--- config.mk ---
export PLATFORM = asap7
export DESIGN_NAME = pwm_fifo_writer
export DESIGN_NICKNAME = d
export VERILOG_FILES = /design/src/rtl/pwm_fifo_writer_pkg.sv /design/src/rtl/pwm_tri_carrier.sv /design/src/rtl/pwm_fifo_writer.sv
export SDC_FILE = /design/constraint.sdc
export NUM_CORES = 1
export LEC_CHECK = 0
export BUFFER_PORTS_ARGS = -buffer_cell BUFx2_ASAP7_75t_R
export CORE_ASPECT_RATIO = 0.9
export CORE_MARGIN = 1.5
export CORE_UTILIZATION = 35
export CORNER = BC
export CTS_CLUSTER_SIZE = 25
export DETAILED_ROUTE_END_ITERATION = 8
export HOLD_SLACK_MARGIN = 3.0
export REMOVE_ABC_BUFFERS = 1
export SYNTH_ARGS = -nofsm -noshare
export SYNTH_HDL_FRONTEND = slang
export SYNTH_SLANG_ARGS = --single-unit
--- constraint.sdc ---
# times in ps, capacitances in fF
create_clock -name clk -period 741 [get_ports clk]
set_input_delay 148.2 -clock clk [delete_from_list [all_inputs] [get_ports clk]]
set_output_delay 148.2 -clock clk [all_outputs]
set_load 5 [all_outputs]
--- src/rtl/pwm_fifo_writer_pkg.sv ---
// Shared defaults and FSM encodings for the PWM gate FIFO writer.
package pwm_fifo_writer_pkg;

  localparam int DEF_REF_W        = 16;
  localparam int DEF_CNT_W        = 16;
  localparam int DEF_CARRIER_PEAK = 1000;
  localparam int DEF_PRIME_DEPTH  = 4;
  localparam int DEF_FIFO_DEPTH   = 16;

  localparam logic [1:0] ST_IDLE  = 2'd0;
  localparam logic [1:0] ST_PRIME = 2'd1;
  localparam logic [1:0] ST_RUN   = 2'd2;

endpackage

--- src/rtl/pwm_tri_carrier.sv ---
// Triangular carrier 0..CARRIER_PEAK with reflect-at-apex/zero arithmetic.
// carrier_next/reflect describe the step currently being applied when advance is high.
module pwm_tri_carrier
  import pwm_fifo_writer_pkg::*;
#(
  parameter int CNT_W        = DEF_CNT_W,
  parameter int CARRIER_PEAK = DEF_CARRIER_PEAK
) (
  input  logic             clk,
  input  logic             rst,
  input  logic             advance,
  input  logic [CNT_W-1:0] inc,
  output logic [CNT_W:0]   carrier_next,
  output logic             reflect
);

  typedef logic [CNT_W:0] ext_t;

  localparam ext_t PEAK_X  = ext_t'(CARRIER_PEAK);
  localparam ext_t PEAK2_X = ext_t'(2 * CARRIER_PEAK);

  function automatic ext_t clamp_inc(input logic [CNT_W-1:0] v);
    ext_t vx;
    vx = {1'b0, v};
    return (vx > PEAK_X) ? PEAK_X : vx;
  endfunction

  logic [CNT_W-1:0] carrier;
  logic             dir_down;
  logic             dir_down_next;
  ext_t             carrier_x;
  ext_t             inc_x;
  ext_t             sum_x;
  ext_t             next_x;

  // One extra bit keeps c+inc and 2*PEAK-(c+inc) free of wrap.
  always_comb begin
    carrier_x     = {1'b0, carrier};
    inc_x         = clamp_inc(inc);
    sum_x         = carrier_x + inc_x;
    next_x        = sum_x;
    dir_down_next = dir_down;
    if (!dir_down) begin
      if (sum_x >= PEAK_X) begin
        next_x        = PEAK2_X - sum_x;
        dir_down_next = 1'b1;
      end
    end else if (inc_x >= carrier_x) begin
      next_x        = inc_x - carrier_x;
      dir_down_next = 1'b0;
    end else begin
      next_x = carrier_x - inc_x;
    end
  end

  assign carrier_next = next_x;
  assign reflect      = dir_down_next ^ dir_down;

  always_ff @(posedge clk) begin
    if (rst) begin
      carrier  <= '0;
      dir_down <= 1'b0;
    end else if (advance) begin
      carrier  <= next_x[CNT_W-1:0];
      dir_down <= dir_down_next;
    end
  end

endmodule

--- src/rtl/pwm_fifo_writer.sv ---
// Per-step PWM gate producer: carrier compare, FIFO write gating, priming and rd_start.
// Optional regular (reflect-latched) sampling via PWM_FIFO_WRITER_REGULAR_SAMPLE_EN.
module pwm_fifo_writer
  import pwm_fifo_writer_pkg::*;
#(
  parameter int REF_W        = DEF_REF_W,
  parameter int CNT_W        = DEF_CNT_W,
  parameter int CARRIER_PEAK = DEF_CARRIER_PEAK,
  parameter int PRIME_DEPTH  = DEF_PRIME_DEPTH,
  parameter int FIFO_DEPTH   = DEF_FIFO_DEPTH
) (
  input  logic                    clk,
  input  logic                    rst,
  input  logic                    rst_user,
  input  logic                    step_in,
  input  logic signed [REF_W-1:0] ref_in,
  input  logic [CNT_W-1:0]        carrier_inc,
  input  logic [3:0]              usedw,
  input  logic                    full,
  output logic                    pwm_bit,
  output logic                    wr_en,
  output logic                    rd_start,
  output logic                    primed,
  output logic                    overflow_err
);

  typedef logic [CNT_W:0] ext_t;

  localparam ext_t       PEAK_X      = ext_t'(CARRIER_PEAK);
  localparam logic [4:0] USEDW_LIMIT = 5'(FIFO_DEPTH - 1);
  localparam logic [3:0] PRIME_LAST  = 4'(PRIME_DEPTH - 1);

  function automatic ext_t clamp_ref(input logic signed [REF_W-1:0] r);
    int rv;
    rv = int'(r);
    if (rv < 0) return '0;
    if (rv > CARRIER_PEAK) return PEAK_X;
    return ext_t'(rv);
  endfunction

  logic                    any_rst;
  logic                    vld_p0;
  logic signed [REF_W-1:0] ref_p0;
  logic [CNT_W-1:0]        inc_p0;
  logic [1:0]              state;
  logic [3:0]              prime_cnt;
  ext_t                    carrier_next;
  logic                    reflect;
  ext_t                    ref_clamped;
  ext_t                    cmp_ref;
  logic                    cmp_bit;
  logic                    wr_ok;

  assign any_rst = rst | rst_user;

  // Stage p0: capture the step's operands.
  always_ff @(posedge clk) begin
    if (any_rst) vld_p0 <= 1'b0;
    else         vld_p0 <= step_in;
  end

  always_ff @(posedge clk) begin
    if (step_in) begin
      ref_p0 <= ref_in;
      inc_p0 <= carrier_inc;
    end
  end

  // Stage p1: carrier advance, compare and write gating.
  pwm_tri_carrier #(
    .CNT_W        (CNT_W),
    .CARRIER_PEAK (CARRIER_PEAK)
  ) u_carrier (
    .clk          (clk),
    .rst          (any_rst),
    .advance      (vld_p0),
    .inc          (inc_p0),
    .carrier_next (carrier_next),
    .reflect      (reflect)
  );

  assign ref_clamped = clamp_ref(ref_p0);

`ifdef PWM_FIFO_WRITER_REGULAR_SAMPLE_EN
  ext_t ref_hold;

  // The reflect step itself already compares against the freshly latched value.
  always_ff @(posedge clk) begin
    if (any_rst)               ref_hold <= '0;
    else if (vld_p0 & reflect) ref_hold <= ref_clamped;
  end

  assign cmp_ref = reflect ? ref_clamped : ref_hold;
`else
  assign cmp_ref = ref_clamped;
`endif

  assign cmp_bit = cmp_ref > carrier_next;
  assign wr_ok   = !full && ({1'b0, usedw} < USEDW_LIMIT);

  // Stage p2: registered FIFO interface, FSM and priming.
  always_ff @(posedge clk) begin
    if (any_rst) begin
      state     <= ST_IDLE;
      prime_cnt <= '0;
      wr_en     <= 1'b0;
      pwm_bit   <= 1'b0;
      rd_start  <= 1'b0;
      primed    <= 1'b0;
      if (rst) overflow_err <= 1'b0;
    end else begin
      wr_en    <= vld_p0 & wr_ok;
      pwm_bit  <= vld_p0 & cmp_bit;
      rd_start <= 1'b0;
      if (vld_p0 & ~wr_ok) overflow_err <= 1'b1;
      case (state)
        ST_IDLE: begin
          if (step_in) state <= ST_PRIME;
        end
        ST_PRIME: begin
          if (vld_p0 & wr_ok) begin
            prime_cnt <= prime_cnt + 4'd1;
            if (prime_cnt == PRIME_LAST) begin
              state    <= ST_RUN;
              rd_start <= 1'b1;
              primed   <= 1'b1;
            end
          end
        end
        default: ;
      endcase
    end
  end

endmodule
==> results of run 1 <==
==> cell type report <==
type | count | area, um^2 | area share
clock buffer | 12 | 1.82 | 0.0192
clock inverter | 4 | 0.408 | 0.00430
inverter | 53 | 2.32 | 0.0244
multi-input combinational | 597 | 66.1 | 0.696
sequential | 61 | 17.8 | 0.187
tap | 110 | 3.21 | 0.0338
timing repair buffer | 46 | 3.37 | 0.0354
==> cell usage after synthesis (6+ instances only) <==
| cell type | count |
|---|---|
| OR5x1 | 14 |
| DFFHQNx1 | 61 |
| BUFx2 | 32 |
| OR4x1 | 21 |
| OAI21x1 | 13 |
| OR2x2 | 16 |
| XNOR2x2 | 30 |
| AND3x1 | 36 |
| OA21x2 | 32 |
| OA211x2 | 40 |
| AND2x2 | 39 |
| OA31x2 | 6 |
| AND4x1 | 16 |
| AO21x1 | 79 |
| AO32x1 | 12 |
| INVx1 | 53 |
| NAND2x1 | 56 |
| AO211x2 | 10 |
| NOR2x1 | 49 |
| AOI21x1 | 18 |
| AO31x2 | 7 |
| OR3x1 | 36 |
| AOI221x1 | 7 |
| AOI211x1 | 6 |
| BUFx3 | 7 |
| NOR3x1 | 6 |
==> state kept, by name, indices dropped and copies added (netlist names) <==
signal	flops
u_carrier.carrier	16
rd_start	1
state	2
overflow_err	1
wr_en	1
vld_p0	1
inc_p0	16
u_carrier.dir_down	1
prime_cnt	4
pwm_bit	1
primed	1
ref_p0	16
==> stage by stage <==
step / std cells / setup WS (ps) / hold slack, ps
6_report: 883 / 101 / 36.5
2_1_floorplan: 711 / 144 / 35.3
3_5_place_dp: 867 / 106 / 36.6
5_1_grt: 883 / 84.8 / 37.8
4_1_cts: 883 / 109 / 36.9
3_3_place_gp: 867 / 113 / 36.7
==> layer usage <==
metal	vias up	track usage	routed length (um)
M1	2796	-	-
M4	25	0.0236	239
M3	473	0.121	922
M5	0	0.0110	23
M6	0	0	0
M2	3947	0.188	963
M7	-	0	0
==> cell usage in the layout (no fill, tap or decap), types with 13 or more instances in the layout <==
master     n
AND2x2    39
OR2x2     16
AND4x1    16
AOI21x1   18
NAND2x1   56
OA211x2   40
BUFx2     45
NOR2x1    49
OR5x1     14
OR3x1     36
INVx1     53
OA21x2    32
OAI21x1   13
AO21x1    79
DFFHQNx1  61
AND3x1    36
XNOR2x2   30
OR4x1     21
==> kinds of logic (layout without fill, tap and decap cells) <==
family,Yosys count,count (layout),synth area share
AOI/OAI and AO/OA,251,251,0.339
DFF,61,61,0.198
and+or+nand+nor,304,304,0.321
adders and majority gates,5,5,0.00810
buffers and inverters,98,115,0.0673
xor gates and xnor gates,37,37,0.0666
==> power by group <==
part / leakage, nW / internal [mW] / switching, mW
sequential: 9.71 / 0.131 / 0.0134
combinational: 52.1 / 0.0638 / 0.0690
clock: 1.92 / 0.0692 / 0.0573
==> how the worst max path moves through the flow <==
stage,start,end,slack (ps),cells past startpoint
after floorplan,inc_p0[6]$_DFFE_PP_,pwm_bit$_SDFF_PP0_,144,19
after global placement,inc_p0[6]$_DFFE_PP_,pwm_bit$_SDFF_PP0_,113,19
after detailed placement,inc_p0[8]$_DFFE_PP_,pwm_bit$_SDFF_PP0_,106,19
after CTS,inc_p0[8]$_DFFE_PP_,pwm_bit$_SDFF_PP0_,109,19
after global routing,inc_p0[8]$_DFFE_PP_,pwm_bit$_SDFF_PP0_,85,19
final,inc_p0[8]$_DFFE_PP_,pwm_bit$_SDFF_PP0_,101,19
==> results by group, run 1 <==
Synth
  • Post-Syn Instances: between 700 and 800
  • Yosys reg bits: 61
  • Yosys cell types: a little under 50
  • Prevailing post-synth register cell: DFFHQNx1
  • Area of the mapped netlist: roughly 90 um^2
  • Fraction of registers with async set/reset: 0
  • Synth Area per Inst: approximately 0.12 um^2
  • Sequential fraction of the synthesis area: 0.198
  • Synth Warn #: 1
  • Area leader, netlist: DFFHQNx1
  • Top post-synthesis cells by area: DFFHQNx1 20%, AO21x1 7.7%, NAND2x1 5.4%
  • Synth top area share: 0.198

GRT
  • Number of global-route vias before repair: around 6,000
  • GRT Residual Overflow: 0
  • Largest net degree at the start of global routing: 46
  • Tot GR Track Use: 0.0702
  • First-pass GRT wire length: between 3000 and 4000 um

Pwr
  • Pwr/cell area: 4250 nW/um^2
  • Pwr Total: ~0.40 mW
  • Lkg Pwr: ~64 nW
  • Peak supply drop: 0.00154 V

Clock tree
  • CTS tree: built
  • Post-CTS sizing: 0
  • H-Tree Depth: 3
  • CTS Buf Count: 9
  • Clock Latency Late Sink: between 40 and 50 ps
  • Reg clk slew, reported paths: 20 ps
  • CTS Sinks: 61
  • Clk buf depth: 2
  • # hold bufs at CTS: 0
  • Setup bufs post-CTS: 0
  • Root Driver: BUFx4

Route
  • # DRC: 0
  • WL/cell: around 2.4 um
  • DR pass1 iterations: 4
  • Post-route ant nets: 0
  • Initial detailed-routing violation count: about 190
  • Vias: between 7,000 and 8,000
  • Average via count per standard cell: between 8 and 9
  • Final wirelength: roughly 2100 um

Critical path
  • Worst path bufs/invs: 2
  • Kind of critical path: reg2reg
  • Worst-case reg-to-reg path depth: 19
  • Arrival @ worst endpoint: between 600 and 700 ps
  • Top delay family on crit path: simple AND/OR/NAND/NOR gates
  • Slowest cell on the critical path: DFFHQNx1
  • Cells along the critical path: OR5x1 > OR3x1 > NAND2x1 > INVx1 > FAx1 > INVx1 > OA211x2 > OA22x2 > OAI22x1 > OA31x2 > XNOR2x2 > OR5x1 > OA211x2 > OR4x2 > XNOR2x1 > OR4x1 > OR4x1 > AOI211x1 > OA31x2
  • Worst reg2reg endpoint: pwm_bit$_SDFF_PP0_
  • Worst Path Required: between 700 and 800 ps
  • Crit end category: flop
  • R2R Setup Slk: a little over 100 ps
  • RR Startpoint: inc_p0[8]$_DFFE_PP_
  • Worst-path fanout max: 12
  • Delay of the slowest cell on the worst path: around 64 ps
  • Crit start category: flop

Place
  • Placer congestion estimate: 0.589
  • Post-placement cell area: roughly 93 um^2
  • I/O Buffers: 45
  • HPWL after DPL: about 1600 um

Finish
  • Fin util: 0.380
  • Fillers: around 1,200
  • Final net count: 810
  • Post-route cell area: about 95 um^2
  • Synth-to-layout area growth: 5.64%
  • ANT cells: 0
  • Fraction of layout instances using a drive strength above 1: 0.344

Timing
  • Final Hold Vio Count: 0
  • F_max: 1560 MHz
  • Setup Total Neg Slack: 0 ps
  • Least-Margin Pin Slew: 176 ps
  • Tmin final: approximately 640 ps
  • Relative slew slack: 0.448
  • Setup violators final: 0
  • Max-slew violation count: 0
  • Unrepaired setup endpoints after global routing: no
  • Period utilization: 0.863
  • Clk_skew: approximately 3.3 ps

Floorplan
  • Die Height: ~18 um
  • Core Region: 250 um^2
  • Die ar.: ~360 um^2
  • Ports: 46
  • Initial Utilization: 0.360
  • Die W: approximately 20 um
  • FP Rows: 55

Worst hold path
  • HP Class: reg2reg
  • Hold Path Depth: 1
  • Hold_sp: primed$_SDFFE_PP0P_
  • Hold EP: primed$_SDFFE_PP0P_

Outcome
  • Outcome: finished, final reports clean

Flow run
  • Max Cap Viol: 0
(Power assumes the default switching activity.)
==> inputs of run 2 (changes only) <==
--- a/config.mk
+++ b/config.mk
@@ -8,12 +8,14 @@
 export BUFFER_PORTS_ARGS = -buffer_cell BUFx2_ASAP7_75t_R
 export CORE_ASPECT_RATIO = 0.9
 export CORE_MARGIN = 1.5
-export CORE_UTILIZATION = 35
+export CORE_UTILIZATION = 43
 export CORNER = BC
 export CTS_CLUSTER_SIZE = 25
 export DETAILED_ROUTE_END_ITERATION = 8
+export GPL_ROUTABILITY_DRIVEN = 1
 export HOLD_SLACK_MARGIN = 3.0
 export REMOVE_ABC_BUFFERS = 1
+export SKIP_LAST_GASP = 1
 export SYNTH_ARGS = -nofsm -noshare
 export SYNTH_HDL_FRONTEND = slang
 export SYNTH_SLANG_ARGS = --single-unit
==> run 2 against run 1 <==
  * Non-clock buffer count fell by 1
  * First-iteration DRC count rose by 36%
  * Global-route usage rose by 1.4 points
  * Routed wire length rose by 2.9%
  * Clock-buffer cell count fell by 2
  * Die area fell by 16%
  * Largest power group unchanged
  * Critical path depth did not move
  * Clock skew rose by 0.10 ps
  * Flip-flop and latch count did not move
==> results by group, run 2 (synthesis results as in run 1) <==
Clock tree
  • Reg clk slew, reported paths: 19 ps (about the same)
  • CTS tree: built
  • CTS Buf Count: 9 (unchanged)
  • Clk buf depth: 2 (unchanged)
  • Setup bufs post-CTS: 0 (unchanged)
  • H-Tree Depth: 3 (unchanged)
  • Root Driver: BUFx4
  • CTS Sinks: 61 (unchanged)
  • Clock Latency Late Sink: 49 ps (about the same)
  • # hold bufs at CTS: 0 (unchanged)
  • Post-CTS sizing: 0 (unchanged)

Critical path
  • Worst-case reg-to-reg path depth: 19 (unchanged)
  • Arrival @ worst endpoint: 686 ps (+5 ps)
  • Delay of the slowest cell on the worst path: 64 ps (about the same)
  • Crit start category: flop
  • Stages on the worst setup path: 19 (unchanged)
  • Crit. Startpoint: inc_p0[8]$_DFFE_PP_
  • Slowest cell on the critical path: DFFHQNx1
  • Worst reg2reg endpoint: pwm_bit$_SDFF_PP0_
  • Worst Path Required: 782 ps (about the same)
  • Cells along the critical path: OR5x1 > OR3x1 > NAND2x1 > INVx1 > FAx1 > INVx1 > OA211x2 > OA22x2 > OAI22x1 > OA31x2 > XNOR2x2 > OR5x1 > NAND2x1 > AOI221x1 > XNOR2x2 > OR4x1 > OR4x1 > AOI211x1 > OA31x2
  • Top delay family on crit path: simple AND/OR/NAND/NOR gates
  • R2R Setup Slk: 97 ps (-5 ps)
  • Kind of critical path: reg2reg
  • RR Startpoint: inc_p0[8]$_DFFE_PP_
  • Worst setup path endpoint: pwm_bit$_SDFF_PP0_
  • Worst-path fanout max: 12 (unchanged)
  • Worst path bufs/invs: 2 (unchanged)
  • Crit end category: flop

Timing
  • Max-slew violation count: 0 (unchanged)
  • Least-Margin Pin Slew: 218 ps (+41.7 ps)
  • F_max: 1550 MHz (-0.74%)
  • Unrepaired setup endpoints after global routing: no
  • WHS: 36.1 ps (-0.416 ps)
  • Tmin final: 644 ps (+4.79 ps)
  • Setup Total Neg Slack: 0 ps (unchanged)
  • Period utilization: 0.870 (+0.00646)
  • Relative slew slack: 0.318 (-0.130)
  • Setup violators final: 0 (unchanged)
  • Final Hold Vio Count: 0 (unchanged)
  • Clk_skew: 3.38 ps (+0.104 ps)

Route
  • Vias: 7,404 (+2.3%)
  • Final wirelength: 2210 um (+2.9%)
  • Post-route ant nets: 0 (unchanged)
  • WL/cell: 2.53 um (+4.2%)
  • DR pass1 iterations: 4 (unchanged)
  • # DRC: 0 (unchanged)
  • Average via count per standard cell: 8.49 (+3.5%)
  • Initial detailed-routing violation count: 254 (+36%)

Place
  • Placer congestion estimate: 0.597 (+1.4%)
  • HPWL after DPL: 1680 um (+5.2%)
  • I/O Buffers: 45 (unchanged)

Finish
  • Synth-to-layout area growth: 5.19%
  • Biggest regs: inc_p0 x16, ref_p0 x16, u_carrier.carrier x16
  • Most frequent cells in the layout: 79 x AO21x1, 61 x DFFHQNx1, 56 x NAND2x1
  • Commonest non-fill, non-tap cell in the layout: AO21x1
  • Final net count: 809 (-0.12%)
  • Fillers: 1,034 (-16%)
  • Fin util: 0.460 (+0.0804)
  • ANT cells: 0 (unchanged)
  • Fraction of layout instances using a drive strength above 1: 0.343 (-0.000850)

GRT
  • Number of global-route vias before repair: 6,515 (+5.5%)
  • First-pass GRT wire length: 3380 um (+3.6%)
  • Largest net degree at the start of global routing: 67 (+46%)
  • GRT Residual Overflow: 0 (unchanged)
  • Tot GR Track Use: 0.0843 (+0.0141)

Floorplan
  • Ports: 46 (unchanged)
  • Core Region: 206 um^2 (-18%)
  • Initial Utilization: 0.438 (+0.0780)
  • FP Rows: 50 (-9.1%)
  • Die ar.: 305 um^2 (-16%)
  • Die W: 18.2 um (-8.3%)
  • Die Height: 16.7 um (-8.2%)

Worst hold path
  • HP Class: reg2reg

Flow run
  • Max Cap Viol: 0 (unchanged)

Pwr
  • Pwr/cell area: 4160 nW/um^2 (-2.1%)
  • Pwr Total: 0.394 mW (-2.5%)
  • Peak supply drop: 0.00149 V (-3.7%)
  • Lkg Pwr: 63.4 nW (-0.53%)

Outcome
  • Outcome: finished, final reports clean
-- run 2: changes by cell type in the layout (fill, tap and decap cells not counted) --
cell and change:
BUFx12 -2, BUFx3 -1, INVx5 -1, INVx3 +1, CKINVDCx6p67 +1, INVx6 +1
-- run 2: report_power, final --
| group | switching [mW] | internal [mW] | leakage, nW | total (mW) |
|---|---|---|---|---|
| combinational | 0.0701 | 0.0640 | 52.1 | 0.134 |
| clock | 0.0615 | 0.0538 | 1.65 | 0.115 |
| sequential | 0.0134 | 0.131 | 9.71 | 0.144 |
| total | 0.145 | 0.249 | 63.4 | 0.394 |
-- run 2: layer usage --
| layer | global-route usage | wire, um |
|---|---|---|
| M5 | 0.0169 | 52 |
| M6 | 0 | 0 |
| M2 | 0.201 | 896 |
| M3 | 0.168 | 1060 |
| M7 | 0 | 0 |
| M4 | 0.0208 | 204 |
-- run 2: metrics by stage --
stage	cells	area, um^2	setup slack, ps
3_3_place_gp	856	92.4	114
5_1_grt	872	94.6	76.2
2_1_floorplan	711	86.2	144
4_1_cts	872	94.6	104
3_5_place_dp	856	92.4	103
6_report	872	94.6	96.6
-- run 2: worst reg2reg max path: stages (launching register included) --
cell and delay [ps]:
DFFHQNx1 64, OR5x1 52, OR3x1 49, NAND2x1 27, INVx1 17, FAx1 39
INVx1 22, OA211x2 28, OA22x2 23, OAI22x1 20, OA31x2 27, XNOR2x2 27
OR5x1 47, NAND2x1 31, AOI221x1 32, XNOR2x2 32, OR4x1 27, OR4x1 35
AOI211x1 15, OA31x2 23
-- run 2: worst min path at each step --
stage / end / startpoint / cells past startpoint / slack, ps
5_1_grt: primed$_SDFFE_PP0P_ / primed$_SDFFE_PP0P_ / 1 / 37
4_1_cts: primed$_SDFFE_PP0P_ / primed$_SDFFE_PP0P_ / 1 / 37
2_1_floorplan: primed$_SDFFE_PP0P_ / primed$_SDFFE_PP0P_ / 1 / 35
6_report: primed$_SDFFE_PP0P_ / primed$_SDFFE_PP0P_ / 1 / 36
3_5_place_dp: primed$_SDFFE_PP0P_ / primed$_SDFFE_PP0P_ / 1 / 36
3_3_place_gp: primed$_SDFFE_PP0P_ / primed$_SDFFE_PP0P_ / 1 / 36
-- run 2: area by class of cell --
cell class	count	area (um^2)	area share
clock buffers	10	1.36	0.0143
well taps	100	2.92	0.0308
multi-input cells	597	66.1	0.699
flip-flops and latches	61	17.8	0.188
clock inverters	6	0.846	0.00894
repair buffers	45	3.28	0.0347
inverters	53	2.32	0.0245
==> inputs of run 3 (changes only) <==
--- a/config.mk
+++ b/config.mk
@@ -7,13 +7,14 @@
 export LEC_CHECK = 0
 export BUFFER_PORTS_ARGS = -buffer_cell BUFx2_ASAP7_75t_R
 export CORE_ASPECT_RATIO = 0.9
-export CORE_MARGIN = 1.5
+export CORE_MARGIN = 2.5
 export CORE_UTILIZATION = 43
 export CORNER = BC
 export CTS_CLUSTER_SIZE = 25
 export DETAILED_ROUTE_END_ITERATION = 8
 export GPL_ROUTABILITY_DRIVEN = 1
 export HOLD_SLACK_MARGIN = 3.0
+export PLACE_DENSITY = 0.61
 export REMOVE_ABC_BUFFERS = 1
 export SKIP_LAST_GASP = 1
 export SYNTH_ARGS = -nofsm -noshare
==> run 3 against run 2 <==
  * Via count decreased by 1.5%
  * Non-clock buffer count unchanged
  * Register-to-register slack improved by 9 ps
  * Critical path type unchanged
==> results by group, run 3 (synthesis results as in run 1) <==
Outcome
  • Outcome: finished, final reports clean

Clock tree
  • CTS Sinks: 61 (unchanged)
  • Reg clk slew, reported paths: 17 ps (-2 ps)
  • Post-CTS sizing: 0 (unchanged)
  • Clk buf depth: 2 (unchanged)
  • CTS tree: built
  • Clock Latency Late Sink: 48 ps (-2 ps)
  • Root Driver: BUFx4
  • CTS Buf Count: 9 (unchanged)
  • H-Tree Depth: 3 (unchanged)
  • # hold bufs at CTS: 0 (unchanged)
  • Setup bufs post-CTS: 0 (unchanged)

Timing
  • Max-slew violation count: 0 (unchanged)
  • F_max: 1570 MHz (+1.3%)
  • Clk_skew: 3.18 ps (-0.206 ps)
  • Setup Total Neg Slack: 0 ps (unchanged)
  • Tmin final: 636 ps (-8.58 ps)
  • Period utilization: 0.858 (-0.0116)
  • Final Hold Vio Count: 0 (unchanged)
  • Setup violators final: 0 (unchanged)
  • Unrepaired setup endpoints after global routing: no
  • Least-Margin Pin Slew: 225 ps (+6.99 ps)
  • Relative slew slack: 0.296 (-0.0218)

Pwr
  • Pwr Total: 0.408 mW (+3.6%)
  • Peak supply drop: 0.00123 V (-18%)
  • Pwr/cell area: 4300 nW/um^2 (+3.2%)
  • Lkg Pwr: 63.8 nW (+0.57%)

Finish
  • Fraction of layout instances using a drive strength above 1: 0.343 (unchanged)
  • ANT cells: 0 (unchanged)
  • Storage element area: 17.8 um^2 (unchanged)
  • Synth-to-layout area growth: 5.54%
  • Fillers: 1,011 (-2.2%)
  • Non-Filler Instances: 872 (unchanged)
  • Post-route cell area: 94.9 um^2 (+0.34%)
  • Biggest regs: inc_p0 x16, ref_p0 x16, u_carrier.carrier x16
  • Most frequent cells in the layout: 79 x AO21x1, 61 x DFFHQNx1, 56 x NAND2x1
  • Commonest non-fill, non-tap cell in the layout: AO21x1
  • Final net count: 809 (unchanged)
  • Area taken by multi-input logic gates: 66.1 um^2 (unchanged)

Route
  • # DRC: 0 (unchanged)
  • DR pass1 iterations: 4 (unchanged)
  • Average via count per standard cell: 8.37 (-1.5%)
  • Initial detailed-routing violation count: 260 (+2.4%)
  • Post-route ant nets: 0 (unchanged)
  • Final wirelength: 2240 um (+1.2%)
  • Vias: 7,296 (-1.5%)
  • WL/cell: 2.56 um (+1.2%)

Floorplan
  • Initial Utilization: 0.439 (+0.00156)
  • Die Height: 18.7 um (+12%)
  • Die ar.: 379 um^2 (+24%)
  • Core Region: 205 um^2 (-0.35%)
  • Die W: 20.2 um (+11%)
  • FP Rows: 50 (unchanged)
  • Ports: 46 (unchanged)

GRT
  • Tot GR Track Use: 0.0695 (-0.0148)
  • GRT Residual Overflow: 0 (unchanged)
  • First-pass GRT wire length: 3420 um (+1.2%)
  • Number of global-route vias before repair: 6,530 (+0.23%)
  • Largest net degree at the start of global routing: 67 (unchanged)

Critical path
  • Worst Path Required: 781 ps (about the same)
  • Crit start category: flop
  • Worst-path fanout max: 12 (unchanged)
  • Slowest cell on the critical path: DFFHQNx1
  • R2R Setup Slk: 105 ps (+9 ps)
  • Arrival @ worst endpoint: 676 ps (-10 ps)
  • Delay of the slowest cell on the worst path: 63 ps (about the same)
  • Cells along the critical path: OR5x1 > OR3x1 > NAND2x1 > INVx1 > FAx1 > INVx1 > OA211x2 > OA22x2 > OAI22x1 > OA31x2 > XNOR2x2 > OR5x1 > NAND2x1 > AOI221x1 > XNOR2x2 > OR4x1 > OR4x1 > AOI211x1 > OA31x2
  • Kind of critical path: reg2reg
  • Crit end category: flop

Place
  • Post-placement cell area: 92.4 um^2 (unchanged)
  • Placer congestion estimate: 0.602 (+0.80%)
  • I/O Buffers: 45 (unchanged)
  • Inst Count DP: 856 (unchanged)
  • HPWL after DPL: 1770 um (+5.1%)

Flow run
  • Max Cap Viol: 0 (unchanged)

Worst hold path
  • HP Class: reg2reg
[run 3: layout make-up]
type                       count  area share
clock buffer                  14      0.0224
multi-input combinational    597       0.696
inverter                      53      0.0244
tap                          100      0.0307
sequential                    61       0.187
timing repair buffer          45      0.0346
clock inverter                 2     0.00415
[run 3: power by group]
part / internal [mW] / switching (mW)
clock network: 0.0775 / 0.0517
logic: 0.0640 / 0.0699
registers: 0.131 / 0.0134
total: 0.273 / 0.135
[run 3: final timing paths]
check	start	endpoint	depth (start not counted)
worst max-delay path	inc_p0[6]$_DFFE_PP_	pwm_bit$_SDFF_PP0_	19
worst min-delay path	primed$_SDFFE_PP0P_	primed$_SDFFE_PP0P_	1
worst max register to register	inc_p0[6]$_DFFE_PP_	pwm_bit$_SDFF_PP0_	19
worst min register to register	primed$_SDFFE_PP0P_	primed$_SDFFE_PP0P_	1
[run 3: critical path: cells and delay by family, from the launching register on]
family | cells | cell delay, ps
adders and majority gates | 1 | 37
DFF | 1 | 63
xor gates and xnor gates | 2 | 57
AOI/OAI and AO/OA | 7 | 166
and+or+nand+nor | 7 | 261
buffers and inverters | 2 | 37
[run 3: layer usage]
metal,track usage,part of all wire,vias up,routed length [um]
M4,0.0284,0.12,44,277
M6,0,0,0,0
M7,0,0,-,0
M2,0.161,0.39,3976,867
M5,0.0153,0.028,0,63
M3,0.133,0.46,484,1030
M1,-,-,2792,-
[run 3: stage by stage]
stage | worst slack (ps) | utilization | hold WS (ps)
floorplan | 144 | - | 35.3
global placement | 117 | 0.451 | 36.2
detailed placement | 109 | 0.451 | 36.5
CTS | 112 | 0.463 | 36.7
global route | 87.1 | 0.463 | 37.8
finish | 105 | 0.463 | 36.3
